<file path="src/rtl/uart_tx_arbiter.sv">
// uart_tx_arbiter: shares one UART byte port among NUM_REQ requesters, round-robin per packet,
// with an optional source-tag byte per packet and an abort for packets that stall mid-stream.
module uart_tx_arbiter #(
  parameter int NUM_REQ        = 4,
  parameter int DATA_BITS      = 8,
  parameter int HEADER_EN      = 1,
  parameter int TAG_BASE       = 'hA0,
  parameter int TIMEOUT_CYCLES = 65536
) (
  input  logic                         clk,
  input  logic                         rst,
  input  logic [NUM_REQ*DATA_BITS-1:0] req_data,
  input  logic [NUM_REQ-1:0]           req_valid,
  input  logic [NUM_REQ-1:0]           req_last,
  output logic [NUM_REQ-1:0]           req_ready,
  output logic [DATA_BITS-1:0]         tx_data,
  output logic                         tx_valid,
  input  logic                         tx_ready,
  output logic                         busy,
  output logic [$clog2(NUM_REQ)-1:0]   grant_idx,
  output logic [15:0]                  timeout_cnt
);
  localparam int IDX_W   = $clog2(NUM_REQ);
  localparam int STALL_W = (TIMEOUT_CYCLES > 1) ? $clog2(TIMEOUT_CYCLES) : 1;
  localparam logic [STALL_W-1:0] STALL_MAX =
    STALL_W'((TIMEOUT_CYCLES > 0) ? TIMEOUT_CYCLES - 1 : 0);

  typedef enum logic [1:0] {S_IDLE, S_TAG, S_DATA} state_t;

  state_t               state_reg, state_next;
  logic [IDX_W-1:0]     grant_reg, grant_next;
  logic [IDX_W-1:0]     last_grant_reg, last_grant_next;
  logic [STALL_W-1:0]   stall_reg, stall_next;
  logic [15:0]          timeout_cnt_reg, timeout_cnt_next;

  logic [DATA_BITS-1:0] req_bytes [NUM_REQ];
  logic [IDX_W-1:0]     rr_pick;
  int                   rr_dist;
  int                   rr_best;

  generate
    for (genvar gi = 0; gi < NUM_REQ; gi++) begin : g_req
      assign req_bytes[gi] = req_data[gi*DATA_BITS +: DATA_BITS];
      assign req_ready[gi] = (state_reg == S_DATA) && (grant_reg == IDX_W'(gi)) && tx_ready;
    end
  endgenerate

  // Round-robin: pick the valid requester with the smallest distance past last_grant.
  always_comb begin
    rr_pick = last_grant_reg;
    rr_best = NUM_REQ;
    rr_dist = 0;
    for (int c = 0; c < NUM_REQ; c++) begin
      rr_dist = c - int'(last_grant_reg) - 1;
      if (rr_dist < 0) rr_dist = rr_dist + NUM_REQ;
      if (req_valid[c] && (rr_dist < rr_best)) begin
        rr_best = rr_dist;
        rr_pick = IDX_W'(c);
      end
    end
  end

  always_ff @(posedge clk) begin
    if (rst) begin
      state_reg       <= S_IDLE;
      grant_reg       <= '0;
      last_grant_reg  <= IDX_W'(NUM_REQ - 1);
      stall_reg       <= '0;
      timeout_cnt_reg <= '0;
    end else begin
      state_reg       <= state_next;
      grant_reg       <= grant_next;
      last_grant_reg  <= last_grant_next;
      stall_reg       <= stall_next;
      timeout_cnt_reg <= timeout_cnt_next;
    end
  end

  always_comb begin
    state_next       = state_reg;
    grant_next       = grant_reg;
    last_grant_next  = last_grant_reg;
    stall_next       = stall_reg;
    timeout_cnt_next = timeout_cnt_reg;
    tx_valid         = 1'b0;
    tx_data          = '0;
    case (state_reg)
      S_IDLE: begin
        if (|req_valid) begin
          grant_next = rr_pick;
          state_next = (HEADER_EN != 0) ? S_TAG : S_DATA;
        end
      end
      S_TAG: begin
        tx_valid = 1'b1;
        tx_data  = DATA_BITS'(TAG_BASE + int'(grant_reg));
        if (tx_ready) state_next = S_DATA;
      end
      S_DATA: begin
        tx_valid = req_valid[grant_reg];
        tx_data  = req_bytes[grant_reg];
        if (req_valid[grant_reg] && tx_ready) begin
          stall_next = '0;
          if (req_last[grant_reg]) begin
            last_grant_next = grant_reg;
            state_next      = S_IDLE;
          end
        end else if (!req_valid[grant_reg]) begin
          // Abort only while the source is silent, so no byte is ever cut short.
          if ((TIMEOUT_CYCLES != 0) && (stall_reg == STALL_MAX)) begin
            state_next      = S_IDLE;
            last_grant_next = grant_reg;
            stall_next      = '0;
            if (timeout_cnt_reg != 16'hFFFF) timeout_cnt_next = timeout_cnt_reg + 16'd1;
          end else begin
            stall_next = stall_reg + 1'b1;
          end
        end
      end
      default: state_next = S_IDLE;
    endcase
  end

  assign busy        = (state_reg != S_IDLE);
  assign grant_idx   = grant_reg;
  assign timeout_cnt = timeout_cnt_reg;

endmodule

</file>
<file path="config.mk">
export PLATFORM = ihp-sg13g2
export DESIGN_NAME = uart_tx_arbiter
export DESIGN_NICKNAME = d
export VERILOG_FILES = /design/src/rtl/uart_tx_arbiter.sv
export SDC_FILE = /design/constraint.sdc
export NUM_CORES = 1
export LEC_CHECK = 0
export ABC_AREA = 1
export BUFFER_PORTS_ARGS = -buffer_cell sg13g2_buf_4
export CAP_MARGIN = 20
export CORE_UTILIZATION = 49
export CTS_CLUSTER_SIZE = 7
export DETAILED_ROUTE_END_ITERATION = 8
export PLACE_DENSITY = 0.79
export SYNTH_ARGS = -nofsm -noshare
export SYNTH_HDL_FRONTEND = slang
export SYNTH_SLANG_ARGS = --single-unit
</file>
<file path="constraint.sdc">
create_clock -name clk -period 1.62 [get_ports clk]
set_input_delay 0.081 -clock clk [delete_from_list [all_inputs] [get_ports clk]]
set_output_delay 0.081 -clock clk [all_outputs]
set_load 0.02 [all_outputs]
</file>
## After elaboration in Yosys (flattened, before gate mapping)

Index checks and enable logic that the tools add are counted.

| storage, ports and cells | value |
|---|---|
| word-level logic and storage cells | 104 |
| input port bits | 43 |
| bits in registers | 38 |
| output and inout bits | 32 |

| cells by class | value |
|---|---|
| order comparisons | 10 |
| mux-type cells | 34 |
| bitwise gates (word level) | 3 |
| equal/unequal tests | 14 |
| $add $sub $neg | 15 |
| reduce and logical (&&, ||, !) cells | 23 |

Operators with widths:

| operator | number |
|---|---|
| 32-bit 2-to-1 mux | 7 |
| 32-bit less-than comparator | 3 |
| 16-bit 2-to-1 mux | 3 |
| 16-bit by 1-bit adder with 16-bit output (second input constant) | 2 |
| 32-bit by 4-bit less-than comparator with 1-bit output (second input constant) | 1 |
| 2-bit 2-to-1 mux | 14 |
| 4-bit by 4-bit adder with 5-bit output (second input constant) | 4 |
| 8-bit binary-select mux with 2-bit select | 1 |
| 16-bit equality test (second input constant) | 1 |
| 4-bit by 1-bit less-than comparator with 1-bit output (second input constant) | 4 |
| 8-bit 2-to-1 mux | 2 |
| 16-bit inequality test (second input constant) | 1 |
| 8-bit one-hot mux with 2 select lines | 1 |
| 3-bit by 2-bit subtractor with 4-bit output (second input constant) | 4 |
| 1-bit logical AND | 13 |
| 5-bit AND reduction | 2 |
| 8-bit by 2-bit adder with 8-bit output (first input constant) | 1 |
| 2-bit equality test (second input constant) | 3 |
| 3-bit by 2-bit inequality test with 1-bit output (second input constant) | 2 |
| 2-bit one-hot mux with 3 select lines | 1 |
| 1-bit by 2-bit subtractor with 3-bit output (first input constant) | 2 |
| 2-bit by 2-bit subtractor with 3-bit output (first input constant) | 2 |
| 1-bit binary-select mux with 2-bit select | 2 |
| 2-bit by 1-bit equality test with 1-bit output (second input constant) | 2 |
| other kinds (14) | 21 |

## Logic depth before layout (Yosys ltp)

Gate-level depths: netlist of the first run.

| logic depth | value |
|---|---|
| depth after elaboration | 16 |
| mapped depth | 17 |

## Least setup slack after synthesis of the first run

OpenSTA, ideal clock, no wires.

| path | value |
|---|---|
| path type | reg-to-reg |
| start point | register timeout_cnt_reg[0], in the netlist timeout_cnt[0] |
| end point | register timeout_cnt_reg[11], in the netlist timeout_cnt[11] |
| slack | -0.149 ns |
| path buffers | 2 |
| stages on the path, launching flop included | 17 |
| library setup time | 0.127 ns |
| data arrival time | 1.642 ns |
| cell sequence | dfrbpq_1 > nand2_2 > nor2b_1 > nand2_1 > nor2b_2 > nand3_1 > nor3_1 > nand2_1 > nor2b_2 > nand2_1 > nor2b_1 > nor2_1 > nand3_1 > buf_4 > buf_8 > nand2_1 > a21oi_1 |

| on the way | value |
|---|---|
| word-level cells in the longest chain between the ends | 2 |
| elaborated cells between the ends (all ways) | 3 |
| those cells by class | add/sub: 1; eq/ne: 1; reduce/logical: 1 |

RTL lines:

| item | RTL line | RTL |
|---|---|---|
| from (decl) | 34 | `logic [15:0] timeout_cnt_reg, timeout_cnt_next;` |
| from (signal assigned) | 75 | `timeout_cnt_reg <= timeout_cnt_next;` |
| branches (longest 2 deep; another with 16-bit by 1-bit adder with 16-bit output) | -- |  |

Several ways; the timed one is not identified.
A chain may end at the register's enable or synchronous reset.

## Final worst setup path of the first run

| path | value |
|---|---|
| start point | register stall_reg[1] |
| end point | register timeout_cnt_reg[2], in the netlist timeout_cnt[2] |

| on the way | value |
|---|---|
| word-level cells in the longest chain between the ends | 2 |

RTL lines:

| item | RTL line | RTL |
|---|---|---|
| from (decl) | 33 | `logic [STALL_W-1:0] stall_reg, stall_next;` |
| from (signal assigned) | 74 | `stall_reg <= stall_next;` |
| 16-bit equality test | 110 | `if ((TIMEOUT_CYCLES != 0) && (stall_reg == STALL_MAX)) begin` |
| 5-bit AND reduction (no source line) | -- |  |

No other way between the ends.

==> results of run 1 <==
-- cell families (layout without fill, tap and decap cells) --
group | count (synthesis) | in the layout | share of synthesized area
xor gates and xnor gates | 10 | 10 | 0.0327
and+or+nand+nor | 134 | 134 | 0.279
DFF | 38 | 38 | 0.419
other | 1 | 38 | 0.00163
buffers and inverters | 49 | 180 | 0.0748
AOI/OAI and AO/OA | 80 | 80 | 0.193
-- through the flow --
stage | hold slack (ns) | std cells | area [um2]
finish | 0.0231 | 480 | 6350
global route | 0.00612 | 480 | 6350
CTS | 0.00471 | 477 | 6290
detailed placement | 0.257 | 451 | 6010
global placement | 0.256 | 451 | 6010
floorplan | 0.195 | 349 | 4730
-- report_power, final --
group | total, W | switching (W) | internal (W)
clock | 0.000469 | 0.000227 | 0.000242
combinational | 0.000299 | 0.000159 | 0.000140
sequential | 0.00129 | 0.00000911 | 0.00128
total | 0.00205 | 0.000395 | 0.00166
-- routing by layer --
metal / GRT usage / share of wire / vias to the layer above
Metal5: 0 / 0 / -
Metal4: 0 / 0.042 / 0
Metal3: 0.123 / 0.45 / 84
Metal2: 0.203 / 0.50 / 1123
Metal1: - / - / 1372
-- path summary, 6_finish.rpt --
check	start	endpoint	slack, ns	cells after the start
worst min-delay path	rst	timeout_cnt[3]	0.02	2
worst max-delay path	stall_reg[1]	timeout_cnt[2]	-0.03	14
worst min register to register	stall_reg[11]	stall_reg[11]	0.29	2
worst max register to register	stall_reg[1]	timeout_cnt[2]	-0.03	14
-- layout make-up --
type	instances	area [um2]	area share
multi-input cells	224	2270	0.358
flip-flops and latches	38	1870	0.295
repair buffers	127	1540	0.243
tie cells	38	276	0.0434
inverters	37	207	0.0326
clock buffers	14	167	0.0263
clock inverters	2	10.9	0.00171
-- worst register-to-register path: stages (launching register included) --
cell	delay, ns
dfrbpq_2	0.19
nand2_2	0.06
nor3_2	0.09
nand4_1	0.15
nor3_2	0.11
nand4_1	0.18
nor3_2	0.13
inv_2	0.06
nor2_2	0.08
nand3_1	0.12
buf_8	0.12
nor2_2	0.10
nand2_2	0.07
nand2_2	0.04
nor2_2	0.03
-- cell usage in the layout, fill, tap and decap left out, types with 2 or more instances in the layout --
cell type and instances:
a21oi_2 9, nand3_1 11, a21o_1 3, a21oi_1 25
o21ai_1 15, dfrbpq_2 5, nand2_1 25, a22oi_1 22
a221oi_1 6, buf_8 5, and3_1 4, buf_1 51
nor3_1 9, nor3_2 6, inv_1 36, nor2_1 24
xor2_1 3, nor2b_1 5, xnor2_1 7, nor2b_2 5
nand2b_1 7, buf_4 83, nand4_1 3, buf_2 2
tiehi 38, nand2_2 28, dfrbpq_1 33, inv_2 3
nor2_2 6
-- timing repair --
action	CTS	global route
gates resized for setup	5	7
setup buffers	10	7
setup endpoints to repair	13	23
pin swaps	3	8
cloned	0	0
==> impl_metrics.py, run 1 <==
metrics = {
    "run_status": {
        "status": "finished, violations left",
        "violations": "negative setup slack",
    },
    "route": {
        "vias_per_cell": 5.37,
        "final_antenna_net_count": 0,
        "wl_metal2_um": 4990,
        "drc_errors": 0,
        "vias": 2579,
        "wl_metal4_um": 412,
        "first_pass_iters": 4,
        "totalWireLength_um": 9880,
        "wl_metal3_um": 4480,
        "avgRoutedWirePerCell_um": 20.6,
        "first_iter_violations": 175,
    },
    "timing": {
        "drv_slew": 0,
        "drv_fanout": 0,
        "final-hold-violation-count": 0,
        "rsz0062_at_grt": "yes",
        "tightest_slew_ns": 0.250,
        "setup_ws_ns": -0.0262,
        "relSlewSlack": 0.900,
        "fin_crit_sh": 1.02,
        "finalSetupTns_ns": -0.0315,
        "clock.fmax_ghz": 0.607,
        "post-route-min-period_ns": 1.65,
        "finClkSkew_ns": 0.00520,
        "setup_viol": 4,
    },
    "clocking": {
        "cts_buffer_depth": 2,
        "cts_hold_buf": 0,
        "cts_tree": "built",
        "ctsHtreeMaxLevel": 3,
        "cts_buffers": 9,
        "clk_pin_slew_worst_paths_ns": 0.05,
        "cts_root_buf": "buf_4",
        "cts.sink_count": 38,
        "worstSkewPairLatency_ns": 0.23,
    },
    "critical_path": {
        "arrival_ns": 1.76,
        "critPathRequiredTime_ns": 1.73,
        "worstSetupPathType": "flip-flop to flip-flop",
        "startpoint_type": "flip-flop",
        "path_max_fanout": 8,
        "path_cells": "nand2_2 > nor3_2 > nand4_1 > nor3_2 > nand4_1 > nor3_2 > inv_2 > nor2_2 > nand3_1 > buf_8 > nor2_2 > nand2_2 > nand2_2 > nor2_2",
        "slowest_stage": "dfrbpq_2",
        "end_kind": "flip-flop",
        "path_delay_family": "simple AND/OR/NAND/NOR gates",
        "cpPeakStageDelay_ns": 0.19,
        "crit_buf_inv": 2,
    },
    "logic_synthesis": {
        "syn-cell-area_mm2": 0.00444,
        "synth_top_cell_by_area": "dfrbpq_1",
        "ys_seq_area_frac": 0.419,
        "synth_ff_type": "dfrbpq_1",
        "yosysTopAreaCellShare": 0.419,
        "synth.most_common_cell": "dfrbpq_1",
        "ys_types": 28,
        "synth_seq_cells": 38,
        "synthTopCellsByCount": "38 x dfrbpq_1, 35 x inv_1, 30 x nand2_1",
        "ys_top_cells_by_area": "dfrbpq_1 42%, nand2_2 5.6%, a22oi_1 5.4%",
        "synth_cells": 312,
        "yosys_warnings": 1,
        "syn-mean-instance-area_um2": 14.2,
    },
    "final_layout": {
        "utilization": 0.740,
        "n_fill_cell": 420,
        "area_growth_pct": 42.9,
        "antenna_cells": 0,
        "nNetsFinal": 518,
        "drive_above_1_share": 0.317,
    },
    "flow_run": {
        "maxCapViolCount": 0,
    },
    "global_routing": {
        "grt_max_degree": 9,
        "grt-ovfl-total": 0,
        "antenna_found_initial": 0,
        "grt_pass1_wl_um": 15300,
        "grtUsageTotal": 0.0790,
        "first_global_vias": 2403,
    },
    "floorplan": {
        "start_util": 0.518,
        "die_area_mm2": 0.0170,
        "die_width_um": 130,
        "taps": 0,
        "core_mm2": 0.00858,
        "die-height_um": 130,
        "rows": 24,
        "ios": 75,
    },
    "pwr": {
        "power_leakage_nw": 180,
        "power.total_w": 0.00205,
        "ir_worst_vdd_uv": 3180,
        "powerDensity_mw_per_mm2": 323,
    },
    "place": {
        "dp_hpwl_um": 8050,
        "routabilityCongestion": 0.602,
        "dp_slack_ns": -0.0811,
        "portBuffers": 74,
    },
    "min_path": {
        "hp-class": "input port to flip-flop",
    },
}
Power figures use the tool's default switching activity.
==> run 2, diff against run 1 <==
Settings changed: CORE_UTILIZATION 49 to 50, CTS_BUF_LIST set to sg13g2_buf_2, MAX_ROUTING_LAYER set to Metal4, PLACE_DENSITY 0.79 to 0.8.
==> run 2 against run 1 <==
- the flow still finishes with violations (negative setup slack)
- global-route usage is 3.5 points higher
- critical path depth is 1 lower
- sequential power hardly changed
- non-clock buffer count is 4 higher
- wire length is 0.58% higher
- sequential share of layout area hardly changed
- power is 4.8% lower
- final cell count is 0.63% higher
- sequential cell count stayed put
- largest cell class unchanged
- largest power group unchanged
==> impl_metrics.py, run 2 (synthesis results as in run 1) <==
metrics = {
    "critical_path": {
        "path_max_fanout": 8,
        "arrival_ns": 1.77,
        "cpPeakStageDelay_ns": 0.21,
        "startpoint_type": "flip-flop",
        "worstSetupPathType": "flip-flop to flip-flop",
        "worst_path_most_repeated_cell": "nor3_2",
        "path_cells": "nand2_2 > nor3_2 > nand4_1 > nor3_2 > nand4_1 > nor3_2 > inv_2 > nor2_2 > nand3_1 > buf_8 > buf_1 > nor3_2 > nor3_2",
        "slowest_stage": "dfrbpq_2",
        "end_kind": "flip-flop",
        "critPathRequiredTime_ns": 1.75,
    },
    "timing": {
        "fin_crit_sh": 1.01,
        "rsz0062_at_grt": "yes",
        "final-hold-violation-count": 0,
        "setup_viol": 2,
        "clock.fmax_ghz": 0.613,
        "post-route-min-period_ns": 1.63,
        "hold_slack_ns": 0.0458,
        "relSlewSlack": 0.903,
        "tightest_slew_ns": 0.243,
        "drv_fanout": 0,
        "setup_ws_ns": -0.0105,
        "finClkSkew_ns": 0.0154,
        "drv_slew": 0,
    },
    "route": {
        "avgRoutedWirePerCell_um": 20.6,
        "wl_metal4_um": 346,
        "vias": 2553,
        "wl_metal3_um": 4460,
        "first_iter_violations": 148,
        "drc_errors": 0,
        "totalWireLength_um": 9940,
        "first_pass_iters": 4,
        "wl_metal2_um": 5130,
        "final_antenna_net_count": 0,
        "vias_per_cell": 5.29,
    },
    "pwr": {
        "powerDensity_mw_per_mm2": 307,
        "power.total_w": 0.00195,
        "ir_worst_vdd_uv": 4740,
        "power_leakage_nw": 172,
    },
    "floorplan": {
        "die_area_mm2": 0.0167,
        "rows": 24,
        "ios": 75,
        "start_util": 0.523,
        "die-height_um": 129,
        "core_mm2": 0.00849,
        "taps": 0,
        "die_width_um": 129,
    },
    "final_layout": {
        "n_fill_cell": 416,
        "final_common_cell": "buf_4",
        "drive_above_1_share": 0.342,
        "area_growth_pct": 43.1,
        "fin_area_mm2": 0.00636,
        "seq_area_mm2": 0.00187,
        "final_cell_mix": "75 x buf_4, 49 x buf_1, 38 x tiehi, 35 x inv_1, 31 x dfrbpq_1",
        "antenna_cells": 0,
        "nNetsFinal": 522,
        "multiInputGateArea_mm2": 0.00231,
    },
    "clocking": {
        "worstSkewPairLatency_ns": 0.25,
        "cts_root_buf": "buf_2",
        "ctsHtreeMaxLevel": 3,
        "cts.sink_count": 38,
        "cts_tree": "built",
        "clk_pin_slew_worst_paths_ns": 0.07,
        "cts_buffer_depth": 2,
        "cts_buffers": 9,
    },
    "place": {
        "routabilityCongestion": 0.582,
        "place_area_mm2": 0.00601,
        "dp_hpwl_um": 8010,
        "dp_slack_ns": -0.0930,
        "portBuffers": 74,
    },
    "global_routing": {
        "first_global_vias": 2528,
        "grtUsageTotal": 0.114,
        "grt_max_degree": 9,
        "antenna_found_initial": 0,
        "grt_pass1_wl_um": 15300,
        "grt-ovfl-total": 0,
    },
    "flow_run": {
        "maxCapViolCount": 0,
    },
    "run_status": {
        "status": "finished, violations left",
        "violations": "negative setup slack",
    },
    "min_path": {
        "hp-class": "input port to flip-flop",
    },
}
run 2: worst paths after layout:
kind,cells after the start,end,startpoint,slack (ns)
max,13,timeout_cnt[9],stall_reg[1],-0.01
min,4,timeout_cnt[2],rst,0.05
max reg2reg,13,timeout_cnt[9],stall_reg[1],-0.01
min reg2reg,2,stall_reg[4],stall_reg[4],0.30
run 2: through the flow:
step | instances | setup TNS (ns) | utilization
finish | 483 | -0.0162 | 0.749
global placement | 454 | -0.251 | 0.708
floorplan | 349 | -0.497 | -
detailed placement | 454 | -0.681 | 0.708
global route | 483 | -2.41 | 0.749
CTS | 479 | -0.0200 | 0.735
run 2: cell type report:
cell class	instances	area share
Clock buffer	13	0.0186
Sequential cell	38	0.295
Inverter	37	0.0328
Timing Repair Buffer	131	0.245
Multi-Input combinational cell	224	0.363
Clock inverter	2	0.00171
Tie cell	38	0.0434
run 2: routing by layer:
| metal | vias to the layer above | track usage | part of all wire |
|---|---|---|---|
| Metal5 | - | - | 0 |
| Metal4 | 0 | 0.00200 | 0.035 |
| Metal3 | 79 | 0.127 | 0.45 |
| Metal2 | 1093 | 0.207 | 0.52 |
| Metal1 | 1381 | - | - |
run 2: power by group:
part	switching [W]	internal (W)	total, W
sequential	0.0000104	0.00127	0.00128
clock	0.000215	0.000160	0.000375
combinational	0.000161	0.000137	0.000298
run 2: critical path, delay by kind of cell, from the launching register on:
family        cells  cell delay (ns)
simple gates     10             1.05
buf+inv           3             0.26
flops             1             0.21
run 2: what timing repair did:
action,in CTS,in global routing
setup buffers,9,6
setup endpoints to repair,13,27
hold buffers,1,0
resized for setup,4,19
gates cloned,0,0
pin swaps,2,2
hold endpoints to repair,1,0
==> run 3, diff against run 2 <==
Settings changed: ABC_AREA 1 to not set, BUFFER_PORTS_ARGS -buffer_cell sg13g2_buf_4 to not set, CORE_UTILIZATION 50 to 59, DONT_BUFFER_PORTS set to 1, GPL_TIMING_DRIVEN set to 0.
==> run 3 against run 2 <==
- the run now ends clean
- clock skew decreased by 0.0053 ns
- critical path depth fell by 4
- highest routed layer unchanged
- final cell count down 20%
- critical path type unchanged
- first-iteration DRC count decreased by 14%
- clock power down 15%
- core utilization shrank 4.1 points
- via count decreased by 5.4%
- power fell by 5.6%
- sequential share of layout area is 4.4 points higher
- synthesized cell count shrank 1.9%
- largest cell class unchanged
- sequential cell count unchanged
- maximum frequency rose by 2.7%
==> impl_metrics.py, run 3 <==
metrics = {
    "floorplan": {
        "core_mm2": 0.00780,
        "ios": 75,
        "taps": 0,
        "rows": 23,
        "die_width_um": 125,
        "die-height_um": 125,
        "start_util": 0.619,
        "die_area_mm2": 0.0157,
    },
    "critical_path": {
        "path_max_fanout": 8,
        "critPathRequiredTime_ns": 1.77,
        "rr_worst_depth": 9,
        "arrival_ns": 1.73,
        "reg2reg_from": "stall_reg[0]",
        "worstSetupPathType": "flip-flop to flip-flop",
        "path_cells": "nand4_1 > buf_4 > buf_4 > nor4_2 > nand4_1 > buf_1 > buf_1 > nor3_2 > mux2_1",
        "end_kind": "flip-flop",
        "r2r_end": "timeout_cnt[13]",
        "path_delay_family": "simple AND/OR/NAND/NOR gates",
        "slowest_stage": "dfrbpq_2",
        "reg2reg_slack_ns": 0.03,
        "startpoint_type": "flip-flop",
        "cpPeakStageDelay_ns": 0.22,
        "crit_buf_inv": 4,
    },
    "route": {
        "highest_layer": "Metal4",
        "vias_per_cell": 6.24,
        "wl_metal2_um": 4920,
        "drc_errors": 0,
        "totalWireLength_um": 9920,
        "first_iter_violations": 128,
        "vias": 2414,
        "first_pass_iters": 4,
        "avgRoutedWirePerCell_um": 25.6,
        "wl_metal3_um": 4580,
        "wl_metal4_um": 415,
        "final_antenna_net_count": 0,
    },
    "final_layout": {
        "drive_above_1_share": 0.0956,
        "area_growth_pct": 14.4,
        "final_cell_mix": "40 x nor2_1, 38 x buf_1, 38 x tiehi, 31 x dfrbpq_1, 19 x a22oi_1",
        "final_common_cell": "nor2_1",
        "antenna_cells": 0,
        "utilization": 0.708,
        "nNetsFinal": 430,
    },
    "logic_synthesis": {
        "ys_seq_area_frac": 0.385,
        "syn-mean-instance-area_um2": 15.8,
        "ys_top_cells_by_area": "dfrbpq_1 39%, mux4_1 8.7%, mux2_1 6.4%",
        "synth_top_cell_by_area": "dfrbpq_1",
        "synth_cells": 306,
        "synthTopCellsByCount": "42 x nor2_1, 38 x dfrbpq_1, 19 x a22oi_1",
        "synth.most_common_cell": "nor2_1",
        "synth_ff_type": "dfrbpq_1",
        "yosys_warnings": 1,
        "ys_types": 31,
        "yosysTopAreaCellShare": 0.385,
        "syn-cell-area_mm2": 0.00483,
        "synth_seq_cells": 38,
    },
    "clocking": {
        "ctsHtreeMaxLevel": 3,
        "cts_root_buf": "buf_2",
        "cts_buffers": 9,
        "cts_buffer_depth": 2,
        "cts_tree": "built",
        "clk_pin_slew_worst_paths_ns": 0.07,
        "worstSkewPairLatency_ns": 0.25,
        "cts.sink_count": 38,
    },
    "timing": {
        "final-hold-violation-count": 0,
        "post-route-min-period_ns": 1.59,
        "setup_ws_ns": 0.0326,
        "setup_viol": 0,
        "drv_fanout": 0,
        "tightest_slew_ns": 0.356,
        "clock.fmax_ghz": 0.630,
        "fin_crit_sh": 0.980,
        "drv_slew": 0,
        "finClkSkew_ns": 0.0101,
        "relSlewSlack": 0.858,
    },
    "pwr": {
        "ir_worst_vdd_uv": 4900,
        "power_leakage_nw": 166,
        "powerDensity_mw_per_mm2": 334,
    },
    "global_routing": {
        "grt-ovfl-total": 0,
        "grt_pass1_wl_um": 15100,
        "grt_max_degree": 9,
        "antenna_found_initial": 0,
        "grtUsageTotal": 0.120,
        "first_global_vias": 2337,
    },
    "place": {
        "portBuffers": 0,
        "dp_slack_ns": -0.427,
        "routabilityCongestion": 0.702,
        "dp_hpwl_um": 7640,
    },
    "min_path": {
        "hold_start": "req_valid[3]",
        "min_to": "grant_idx[1]",
        "holdPathStages": 3,
        "hp-class": "input port to flip-flop",
    },
    "run_status": {
        "status": "finished, final reports clean",
    },
    "flow_run": {
        "maxCapViolCount": 0,
    },
}
## run 3: cell types whose count changed in the layout (fill, tap and decap cells not counted), moves of 12 or more
cell	previous run	this run
buf_4	75	9
nand2_2	30	0
inv_1	35	18
mux2_1	0	17
nor2_1	24	40
a21oi_1	25	12
nand2_1	23	11
## run 3: how the worst max path moves through the flow
| stage | start | end | depth (start not counted) |
|---|---|---|---|
| after floorplan | grant_idx[1] | timeout_cnt[11] | 7 |
| after global placement | grant_idx[0] | stall_reg[7] | 7 |
| after detailed placement | grant_idx[1] | timeout_cnt[11] | 9 |
| after CTS | grant_idx[0] | timeout_cnt[7] | 10 |
| after global routing | grant_idx[0] | stall_reg[8] | 8 |
| final | stall_reg[0] | timeout_cnt[13] | 9 |
## run 3: where the power goes
part / internal, W / switching (W) / total (W)
registers: 0.00127 / 0.00000978 / 0.00128
logic: 0.000111 / 0.000135 / 0.000246
clock network: 0.000113 / 0.000207 / 0.000320
total: 0.00149 / 0.000352 / 0.00184
## run 3: routing by layer
metal,up-vias,GRT usage
Metal5,-,-
Metal4,0,0.00364
Metal3,69,0.135
Metal2,1074,0.215
Metal1,1271,-
## run 3: kinds of logic (layout without fill, tap and decap cells)
family	Yosys count	after routing	share of synthesized area
buf+inv	37	81	0.0642
other cells	1	38	0.00150
mux	28	28	0.151
compound gates	58	58	0.125
simple gates	143	143	0.271
xor+xnor	1	1	0.00301
flops	38	38	0.385
## run 3: layout make-up
cell class / instances / area (um2)
Timing Repair Buffer: 33 / 298
Buffer: 21 / 223
Inverter: 16 / 87.1
Multi-Input combinational cell: 230 / 2670
Clock inverter: 2 / 10.9
Sequential cell: 38 / 1870
Clock buffer: 9 / 81.6
Fill cell: 386 / 2280
Tie cell: 38 / 276
## run 3: per-stage QoR
stage / cell area, um2 / cells / setup TNS, ns / hold slack [ns] / total power (W)
floorplan: 5100 / 343 / 0 / 0.209 / 0.00148
global placement: 5100 / 343 / 0 / 0.230 / 0.00151
detailed placement: 5210 / 359 / -3.79 / 0.234 / 0.00153
CTS: 5390 / 377 / 0 / 0.0562 / 0.00184
global route: 5520 / 387 / -0.0303 / 0.0428 / 0.00191
finish: 5520 / 387 / 0 / 0.0554 / 0.00184
## run 3: worst reg2reg max path: stages, from the launching register on
cell	delay, ns
dfrbpq_2	0.22
nand4_1	0.15
buf_4	0.12
buf_4	0.09
nor4_2	0.16
nand4_1	0.22
buf_1	0.12
buf_1	0.11
nor3_2	0.12
mux2_1	0.18
## run 3: what timing repair did
item,in CTS,in global routing
setup endpoints to repair,34,26
pin swaps,3,5
gates resized for setup,11,12
endpoints found under the hold margin,2,0
setup buffers,6,10
hold buffers,1,0
